[src/rtl/ika2151_pkg.sv]
// Shared constants and types for the IKA2151 bus/timing front end.
// Holds register address map, control/status bit positions, bus widths,
// the status-byte payload struct and its packing helper.
package ika2151_pkg;

    localparam int unsigned BUSY_LEN_DEFAULT = 64;

    localparam int unsigned SLOT_W  = 5;
    localparam int unsigned PRESC_W = 4;
    localparam int unsigned TMRA_W  = 10;
    localparam int unsigned TMRB_W  = 8;

    // Register address map
    localparam logic [7:0] ADDR_KON   = 8'h08;
    localparam logic [7:0] ADDR_CLKA1 = 8'h10;
    localparam logic [7:0] ADDR_CLKA2 = 8'h11;
    localparam logic [7:0] ADDR_CLKB  = 8'h12;
    localparam logic [7:0] ADDR_CTRL  = 8'h14;
    localparam logic [7:0] ADDR_LFRQ  = 8'h18;
    localparam logic [7:0] ADDR_CTW   = 8'h1B;

    // Timer control register (0x14) bit positions
    localparam int unsigned CTRL_LOADA   = 0;
    localparam int unsigned CTRL_LOADB   = 1;
    localparam int unsigned CTRL_FLAGENA = 2;
    localparam int unsigned CTRL_FLAGENB = 3;
    localparam int unsigned CTRL_RSTA    = 4;
    localparam int unsigned CTRL_RSTB    = 5;

    // Status byte bit positions
    localparam int unsigned STAT_FLAGA = 0;
    localparam int unsigned STAT_FLAGB = 1;
    localparam int unsigned STAT_BUSY  = 7;

    typedef struct packed {
        logic       busy;
        logic [4:0] rsvd;
        logic       flag_b;
        logic       flag_a;
    } status_t;

    function automatic status_t pack_status(input logic busy, input logic flag_b,
                                            input logic flag_a);
        status_t s;
        s        = '0;
        s.busy   = busy;
        s.flag_b = flag_b;
        s.flag_a = flag_a;
        return s;
    endfunction

endpackage

[src/rtl/ika2151_timer.sv]
// Reloadable up-counter used for timers A and B.
// Ports:
//   clk_i      system clock
//   rst_i      synchronous active-high reset
//   tick_i     count enable (one pulse per timer tick)
//   load_en_i  0: counter held at reload_i; 1: counter runs
//   reload_i   reload value
//   ovf_o      one-clock pulse, registered, when the counter passes all-ones
module ika2151_timer
    import ika2151_pkg::*;
#(
    parameter int unsigned W = 8
) (
    input  logic         clk_i,
    input  logic         rst_i,
    input  logic         tick_i,
    input  logic         load_en_i,
    input  logic [W-1:0] reload_i,
    output logic         ovf_o
);

    logic [W-1:0] cnt_q, cnt_d;
    logic         ovf_q, ovf_d;

    // Next count: hold at reload while disabled, wrap to reload on overflow
    always_comb begin
        cnt_d = cnt_q;
        ovf_d = 1'b0;
        if (!load_en_i) begin
            cnt_d = reload_i;
        end else if (tick_i) begin
            if (&cnt_q) begin
                cnt_d = reload_i;
                ovf_d = 1'b1;
            end else begin
                cnt_d = cnt_q + W'(1);
            end
        end
    end

    always_ff @(posedge clk_i) begin
        if (rst_i) begin
            cnt_q <= '0;
            ovf_q <= 1'b0;
        end else begin
            cnt_q <= cnt_d;
            ovf_q <= ovf_d;
        end
    end

    assign ovf_o = ovf_q;

endmodule

[src/rtl/ika2151.sv]
// IKA2151 bus, register-file and timing front end (top: ika2151_core).
// Ports:
//   i_EMUCLK        system clock, all logic on rising edge
//   i_IC            synchronous active-high reset
//   i_phiM_PCEN_n   phiM clock enable, active-low
//   o_phi1          phiM/2
//   i_CS_n/i_RD_n/i_WR_n/i_A0/i_D   CPU bus (A0=0 address, A0=1 data)
//   o_D             status {busy, 5'b0, flagB, flagA}
//   o_CTRL_OE_n     data bus output enable (combinational)
//   o_SH1/o_SH2     DAC sample/hold strobes
// Optional: define IKA2151_DEBUG_EN to add i_DBG_ADDR/o_DBG_DATA, a
// combinational read port into the register file.
module ika2151_core
    import ika2151_pkg::*;
#(
    parameter int unsigned BUSY_LEN = BUSY_LEN_DEFAULT
) (
    input  logic       i_EMUCLK,
    input  logic       i_IC,
    input  logic       i_phiM_PCEN_n,
    output logic       o_phi1,
    input  logic       i_CS_n,
    input  logic       i_RD_n,
    input  logic       i_WR_n,
    input  logic       i_A0,
    input  logic [7:0] i_D,
    output logic [7:0] o_D,
    output logic       o_CTRL_OE_n,
    output logic       o_SH1,
    output logic       o_SH2
`ifdef IKA2151_DEBUG_EN
    ,
    input  logic [7:0] i_DBG_ADDR,
    output logic [7:0] o_DBG_DATA
`endif
);

    localparam int unsigned BUSY_W = $clog2(BUSY_LEN + 1);

    logic                phi1_q, phi1_d;
    logic [SLOT_W-1:0]   slot_q, slot_d;
    logic                sh1_q, sh1_d, sh2_q, sh2_d;
    logic [PRESC_W-1:0]  presc_q, presc_d;
    logic [BUSY_W-1:0]   busy_cnt_q, busy_cnt_d;
    logic                flag_a_q, flag_a_d, flag_b_q, flag_b_d;
    status_t             stat_q, stat_d;
    logic [7:0]          addr_q, addr_d;
    logic                wr_prev_q;
    logic [7:0]          regs_q [256];

    logic                phi_en, slot_inc, sample_tick, tick_b;
    logic                wr_act, wr_evt, addr_wr, data_wr, ctrl_wr;
    logic                ovf_a, ovf_b;
    logic [TMRA_W-1:0]   na;
    logic [TMRB_W-1:0]   nb;

    // Timing strobes: slot advances on phi1 rising, wrap = one sample
    assign phi_en      = !i_phiM_PCEN_n;
    assign slot_inc    = phi_en && !phi1_q;
    assign sample_tick = slot_inc && (&slot_q);
    assign tick_b      = sample_tick && (&presc_q);

    // Write edge detect: one event per CS&WR assertion
    assign wr_act  = !i_CS_n && !i_WR_n;
    assign wr_evt  = wr_act && !wr_prev_q;
    assign addr_wr = wr_evt && !i_A0;
    assign data_wr = wr_evt && i_A0 && (busy_cnt_q == '0);
    assign ctrl_wr = data_wr && (addr_q == ADDR_CTRL);

    assign na = {regs_q[ADDR_CLKA1], regs_q[ADDR_CLKA2][1:0]};
    assign nb = regs_q[ADDR_CLKB];

    // Next-state for sequencer, busy, flags and status
    always_comb begin
        phi1_d     = phi1_q;
        slot_d     = slot_q;
        presc_d    = presc_q;
        busy_cnt_d = busy_cnt_q;
        flag_a_d   = flag_a_q;
        flag_b_d   = flag_b_q;
        addr_d     = addr_q;

        if (phi_en) begin
            phi1_d = !phi1_q;
        end
        if (slot_inc) begin
            slot_d = slot_q + SLOT_W'(1);
        end
        if (sample_tick) begin
            presc_d = presc_q + PRESC_W'(1);
        end

        if (addr_wr) begin
            addr_d = i_D;
        end

        if (data_wr) begin
            busy_cnt_d = BUSY_W'(BUSY_LEN);
        end else if (phi_en && (busy_cnt_q != '0)) begin
            busy_cnt_d = busy_cnt_q - BUSY_W'(1);
        end

        // Set first, then clear, so a reset write wins a coincident overflow
        if (ovf_a && regs_q[ADDR_CTRL][CTRL_FLAGENA]) begin
            flag_a_d = 1'b1;
        end
        if (ovf_b && regs_q[ADDR_CTRL][CTRL_FLAGENB]) begin
            flag_b_d = 1'b1;
        end
        if (ctrl_wr && i_D[CTRL_RSTA]) begin
            flag_a_d = 1'b0;
        end
        if (ctrl_wr && i_D[CTRL_RSTB]) begin
            flag_b_d = 1'b0;
        end

        // Strobes derived from the next slot so they line up with slot_q
        sh1_d  = (slot_d[4:3] == 2'b01);
        sh2_d  = (slot_d[4:3] == 2'b11);
        stat_d = pack_status(busy_cnt_d != '0, flag_b_d, flag_a_d);
    end

    always_ff @(posedge i_EMUCLK) begin
        if (i_IC) begin
            phi1_q     <= 1'b0;
            slot_q     <= '0;
            sh1_q      <= 1'b0;
            sh2_q      <= 1'b0;
            presc_q    <= '0;
            busy_cnt_q <= '0;
            flag_a_q   <= 1'b0;
            flag_b_q   <= 1'b0;
            stat_q     <= '0;
            addr_q     <= '0;
        end else begin
            phi1_q     <= phi1_d;
            slot_q     <= slot_d;
            sh1_q      <= sh1_d;
            sh2_q      <= sh2_d;
            presc_q    <= presc_d;
            busy_cnt_q <= busy_cnt_d;
            flag_a_q   <= flag_a_d;
            flag_b_q   <= flag_b_d;
            stat_q     <= stat_d;
            addr_q     <= addr_d;
        end
        // Tracks the strobe even in reset so a strobe held across reset
        // does not produce a write afterwards
        wr_prev_q <= wr_act;
    end

    // Register file
    always_ff @(posedge i_EMUCLK) begin
        if (i_IC) begin
            for (int i = 0; i < 256; i++) begin
                regs_q[i] <= '0;
            end
        end else if (data_wr) begin
            regs_q[addr_q] <= i_D;
        end
    end

    ika2151_timer #(.W(TMRA_W)) u_timer_a (
        .clk_i     (i_EMUCLK),
        .rst_i     (i_IC),
        .tick_i    (sample_tick),
        .load_en_i (regs_q[ADDR_CTRL][CTRL_LOADA]),
        .reload_i  (na),
        .ovf_o     (ovf_a)
    );

    ika2151_timer #(.W(TMRB_W)) u_timer_b (
        .clk_i     (i_EMUCLK),
        .rst_i     (i_IC),
        .tick_i    (tick_b),
        .load_en_i (regs_q[ADDR_CTRL][CTRL_LOADB]),
        .reload_i  (nb),
        .ovf_o     (ovf_b)
    );

    assign o_phi1      = phi1_q;
    assign o_SH1       = sh1_q;
    assign o_SH2       = sh2_q;
    assign o_D         = stat_q;
    assign o_CTRL_OE_n = !(!i_CS_n && !i_RD_n);

`ifdef IKA2151_DEBUG_EN
    assign o_DBG_DATA = regs_q[i_DBG_ADDR];
`endif

endmodule

[config.mk]
export PLATFORM = ihp-sg13g2
export DESIGN_NAME = ika2151_core
export DESIGN_NICKNAME = d
export VERILOG_FILES = /design/src/rtl/ika2151_pkg.sv /design/src/rtl/ika2151_timer.sv /design/src/rtl/ika2151.sv
export SDC_FILE = /design/constraint.sdc
export NUM_CORES = 1
export LEC_CHECK = 0
export ABC_CLOCK_PERIOD_IN_PS = 1500
export BUFFER_PORTS_ARGS = -buffer_cell sg13g2_buf_2
export CAP_MARGIN = 10
export CELL_PAD_IN_SITES_DETAIL_PLACEMENT = 1
export CELL_PAD_IN_SITES_GLOBAL_PLACEMENT = 2
export CORE_AREA = 18 18 118 194
export CTS_CLUSTER_DIAMETER = 150
export CTS_CLUSTER_SIZE = 5
export DETAILED_ROUTE_END_ITERATION = 16
export DIE_AREA = 0 0 136 212
export GPL_TIMING_DRIVEN = 1
export MAX_ROUTING_LAYER = Metal4
export PLACE_DENSITY = 0.85
export SLEW_MARGIN = 0
export SYNTH_ARGS = -nofsm -noshare
export SYNTH_HDL_FRONTEND = slang
export SYNTH_SLANG_ARGS = --single-unit
[constraint.sdc]
create_clock -name i_EMUCLK -period 1.5 [get_ports i_EMUCLK]
set_input_delay 0.3 -clock i_EMUCLK [delete_from_list [all_inputs] [get_ports i_EMUCLK]]
set_output_delay 0.3 -clock i_EMUCLK [all_outputs]
set_load 0.02 [all_outputs]
==> results of run 1 <==
[sequential cells by signal, summed over array words and instances (netlist names), 3 cells and up]
| register | flops |
|---|---|
| addr_q | 8 |
| busy_cnt_q | 7 |
| o_D | 3 |
| presc_q | 4 |
| regs_q | 22 |
| slot_q | 5 |
| u_timer_a.cnt_q | 10 |
| u_timer_b.cnt_q | 8 |
[per-stage QoR]
stage / setup WS, ns / instance area, sq um / hold WS [ns] / cells
2_1_floorplan: 0.1598 / 7299 / 0.2619 / 488
3_3_place_gp: 0.06914 / 7533 / 0.2852 / 517
3_5_place_dp: 0.04842 / 7533 / 0.2928 / 517
4_1_cts: 0.1489 / 8321 / 0.1076 / 541
5_1_grt: 0.0001098 / 8321 / 0.09401 / 541
6_report: 0.1693 / 8321 / 0.1310 / 541
[cell usage in the layout (no fill, tap or decap), drive strengths merged]
cell    count
a21o        5
a21oi      52
a221oi      5
a22oi       9
and2        8
and3        1
and4        3
buf        70
dfrbpq     73
inv        23
mux2        8
nand2      56
nand2b     22
nand3      11
nand3b      1
nand4       7
nor2       27
nor2b      14
nor3       17
nor4       14
o21ai      14
or2         8
or3         1
or4         3
tiehi      73
tielo       5
xnor2       6
xor2        5
[power groups by stage]
stage	Clock, W	Sequential (W)	Combinational [W]
finish	0.00228	0.00284	0.000440
global route	0.00240	0.00285	0.000504
CTS	0.00232	0.00284	0.000441
detailed placement	0	0.00287	0.000439
global placement	0	0.00286	0.000430
floorplan	0	0.00286	0.000305
[path summary, 6_finish.rpt]
kind	cells past startpoint	end	start
worst max register to register	7	regs_q[20][1]	busy_cnt_q[3]
worst max-delay path	7	regs_q[20][1]	busy_cnt_q[3]
worst min register to register	2	addr_q[6]	addr_q[6]
worst min-delay path	2	wr_prev_q	i_WR_n
[kinds of logic after synthesis]
group                  Yosys count  share of synthesized area, %
buffers and inverters           40                         4.141
multiplexers                     8                         2.151
AO/OA/AOI/OAI                   85                         12.34
AND/OR/NAND/NOR                193                         25.79
flip-flops                      73                         53.00
XOR/XNOR                        11                         2.366
other                            2                        0.2151
[critical path, stage by stage (launching register included)]
cell and delay [ns]:
dfrbpq_1 0.23, nor4_2 0.19, nand4_1 0.13, buf_1 0.15, nor4_2 0.19, buf_2 0.17, nand2_1 0.07, a21oi_1 0.08
[per-layer routing]
metal / share of wire, % / wire length (um) / vias up / global-route usage, %
Metal2: 63 / 8513 / 1384 / 20.23
Metal1: - / - / 1657 / -
Metal5: 0 / 0 / - / -
Metal4: 2.9 / 391 / 0 / 0.1260
Metal3: 34 / 4664 / 48 / 8.542
[layout make-up]
cell class	instances	area (sq um)
clock inverter	7	38.10
clock buffer	17	749.3
multi-input combinational	297	2878
sequential	73	3576
inverter	16	87.09
timing repair buffer	53	426.4
tie	78	566.1
fill	1193	8956
==> run metrics, run 1 <==
num ports=27; # rows=46; core box area=0.01728 sq mm; DPL Wire Length=10.55 mm; Die H=212 um; P_int=0.004571 W; global-route wire length before repair=21.66 mm; top_reg_cell synth=dfrbpq_1; FMAX=751.5 MHz; GRT Util Overall=9.551%; Critical Path AT=1.51 ns; die width=136 um; vias in the first global route=3,250; n_taps=0; drt drc=0; power share of the clock group=41.0%; fraction of the yosys area taken by sequential cells=53.00%; CTS Root Cell=buf_8; hold bufs inserted after CTS=0; Sink Count=73; Psw=0.0009920 W; worst hold path class=input port to register; area leader, netlist=dfrbpq_1; CTS-repair resized insts=0; TritonCTS clock tree=done; share of layout cells above drive strength 1=8.503%; switching part of the total power=17.83%; failing checks=fanout limit; most frequent cells after synthesis=dfrbpq_1, nand2_1, a21oi_1; Synth Register Bits=73; largest net degree at the start of global routing=17; pwr dens=668.6 mW/mm^2; Reg2Reg Setup Slack=0.17 ns; Fin Setup TNS=0 ns; Area Overhead vs Synth=23.31%; Fin. Hold Viols=0; Leak Pwr=545.5 nW; outcome=finished with violations; die area=0.02883 sq mm; Critical Path Start Type=register; crit path max fanout=8; Setup crit end kind=register; Antenna diodes=0; Slew Viols, Final=0; PortBufs=21; Max Cap Viol=0; DRT Pass-1 Iters=4; starting density of the core=39.06%; slew margin rel.=85.49%; H-tree depth=4; Clock Pin Slew Worst Setup and Hold Paths=0.03 ns; synth warn=1; required time worst endpoint=1.68 ns; post-synth top area share=53.00%; Setup Fix Bufs, Post-CTS=0; RSZ-0062 raised after global routing=no; gr ovfl total=0; Max clock buf depth=2; Vias/cell=5.710; most common cell in the synthesized netlist=dfrbpq_1; min Tclk post-route=1.331 ns; mapped cell area=0.006748 sq mm; Cell variety after synth=33; Gate power share=7.9%; drt wl/cell=25.08 um; GP Congestion=0.5650; Synth area leaders=dfrbpq_1, a21oi_1, nand2_1; Final Setup Violations=0; Overall Power=0.005564 W; sequential power share=51.1%; Gate Count Post-Synth=412; NumNets Final=551; antenna-violating nets left=0; Slew @ Worst Pin=0.3637 ns; routed vias=3,089; max-fanout violation count=1; initial detailed-routing violation count=146; clock skew=0.01140 ns; Mapped Avg Cell Area=16.38 sq um; WS Path Type=register to register; Detailed Route WL=13.57 mm; fin crit share=88.71%; total CTS buffers=17; latest clock arrival within the worst-skew pair=0.30 ns; Final Core Density=48.16%; Worst VDD drop=6.869 mV; initial antenna violation count=0
Power figures use the tool's default switching activity.
==> inputs of run 2 (changes only) <==
--- a/config.mk
+++ b/config.mk
@@ -16,7 +16,6 @@
 export DETAILED_ROUTE_END_ITERATION = 16
 export DIE_AREA = 0 0 136 212
 export GPL_TIMING_DRIVEN = 1
-export MAX_ROUTING_LAYER = Metal4
 export PLACE_DENSITY = 0.85
 export SLEW_MARGIN = 0
 export SYNTH_ARGS = -nofsm -noshare
==> run 2 against run 1 <==
Net effect:
- the flow still finishes with violations (fanout limit)
- setup slack got worse by 0.0031 ns
- total power about the same
- final area unchanged
- clock power about the same
- largest power group unchanged
==> run metrics, run 2 (synthesized netlist as in run 1, its figures left out) <==
Leak Pwr=545.5 nW; crit path max fanout=8; total CTS buffers=17; Max Cap Viol=0; failing checks=fanout limit; Antenna diodes=0; Setup Fix Bufs, Post-CTS=0; die width=136 um; Gate power share=7.9%; antenna-violating nets left=0; GRT Util Overall=6.954%; initial antenna violation count=0; starting density of the core=39.06%; required time worst endpoint=1.68 ns; die area=0.02883 sq mm; routed wl Metal3=4.555 mm; min Tclk post-route=1.334 ns; Slew Viols, Final=0; P_int=0.004571 W; max-fanout violation count=1; Fin. Hold Viols=0; Clock Pin Slew Worst Setup and Hold Paths=0.03 ns; latest clock arrival within the worst-skew pair=0.30 ns; CTS Root Cell=buf_8; switching part of the total power=17.89%; Slew @ Worst Pin=0.3744 ns; routed vias=3,092; drt wl/cell=25.09 um; Final Setup Violations=0; Sink Count=73; WHS=0.1296 ns; top flop regs=regs_q: 22 flops, u_timer_a.cnt_q: 10 flops; share of layout cells above drive strength 1=8.503%; commonest cells after routing, fill and taps aside=dfrbpq_1, tiehi, nand2_1, a21oi_1, buf_1; Psw=0.0009962 W; fill cell count=1,193; H-tree depth=4; Setup crit end kind=register; Reg with most FFs=regs_q; uppermost layer routed=Metal5; Final Core Density=48.16%; Worst Slack Setup Final=0.1662 ns; n_taps=0; CTS-repair resized insts=0; initial detailed-routing violation count=181; Critical Path AT=1.51 ns; power share of the clock group=41.0%; PortBufs=21; max FFs per register=22; pwr dens=669.2 mW/mm^2; DPL Wire Length=10.55 mm; Metal2 Wirelength=8.753 mm; Hold Path Stages=2; FMAX=749.7 MHz; Fin Setup TNS=0 ns; Die H=212 um; gr ovfl total=0; Critical Path Start Type=register; worst hold path class=input port to register; num ports=27; FF-to-FF path depth=7; fin crit share=88.92%; DRT Pass-1 Iters=6; Setup WS pre-CTS=0.04842 ns; WS Path Type=register to register; outcome=finished with violations; Max clock buf depth=2; clock skew=0.008500 ns; vias in the first global route=3,237; Worst VDD drop=6.893 mV; Overall Power=0.005568 W; core box area=0.01728 sq mm; Detailed Route WL=13.57 mm; # rows=46; GP Congestion=0.4601; RSZ-0062 raised after global routing=no; hold bufs inserted after CTS=0; TritonCTS clock tree=done; DR WL Metal4=260 um; NumNets Final=551; largest net degree at the start of global routing=17; Vias/cell=5.715; Area Overhead vs Synth=23.31%; global-route wire length before repair=21.57 mm; slew margin rel.=85.07%; sequential power share=51.1%; drt drc=0
run 2: cell counts in the layout (fill, tap and decap cells not counted):
No cell type changed its count.
run 2: final timing paths:
path	start	to	slack, ns
max	busy_cnt_q[3]	regs_q[20][1]	0.17
min	i_WR_n	wr_prev_q	0.13
max reg2reg	busy_cnt_q[3]	regs_q[20][1]	0.17
min reg2reg	addr_q[6]	addr_q[6]	0.30
run 2: metal layers:
layer	track usage [%]	vias to the layer above
Metal1	-	1655
Metal2	20.50	1385
Metal3	8.390	50
Metal4	0.1260	2
Metal5	0	-
run 2: cell type report:
type	instances	area [sq um]	area share [%]
clock inverters	7	38.10	0.4579
tie cells	78	566.1	6.803
clock buffers	17	749.3	9.006
multi-input cells	297	2878	34.58
repair buffers	53	426.4	5.124
inverters	16	87.09	1.047
flip-flops and latches	73	3576	42.98
run 2: power by group through the flow:
stage / Sequential, W / Clock [W] / Combinational (W)
after floorplan: 0.00286 / 0 / 0.000305
after global placement: 0.00286 / 0 / 0.000430
final: 0.00284 / 0.00228 / 0.000441
after CTS: 0.00284 / 0.00232 / 0.000441
after global routing: 0.00285 / 0.00240 / 0.000504
after detailed placement: 0.00287 / 0 / 0.000439
run 2: critical path, cell delays in order (launching register included):
cell      delay [ns]
dfrbpq_1        0.23
nor4_2          0.19
nand4_1         0.13
buf_1           0.15
nor4_2          0.19
buf_2           0.17
nand2_1         0.07
a21oi_1         0.08
run 2: metrics by stage:
step	cell area [sq um]	instances
after floorplan	7299	488
after global placement	7533	517
after detailed placement	7533	517
after CTS	8321	541
after global routing	8321	541
final	8321	541
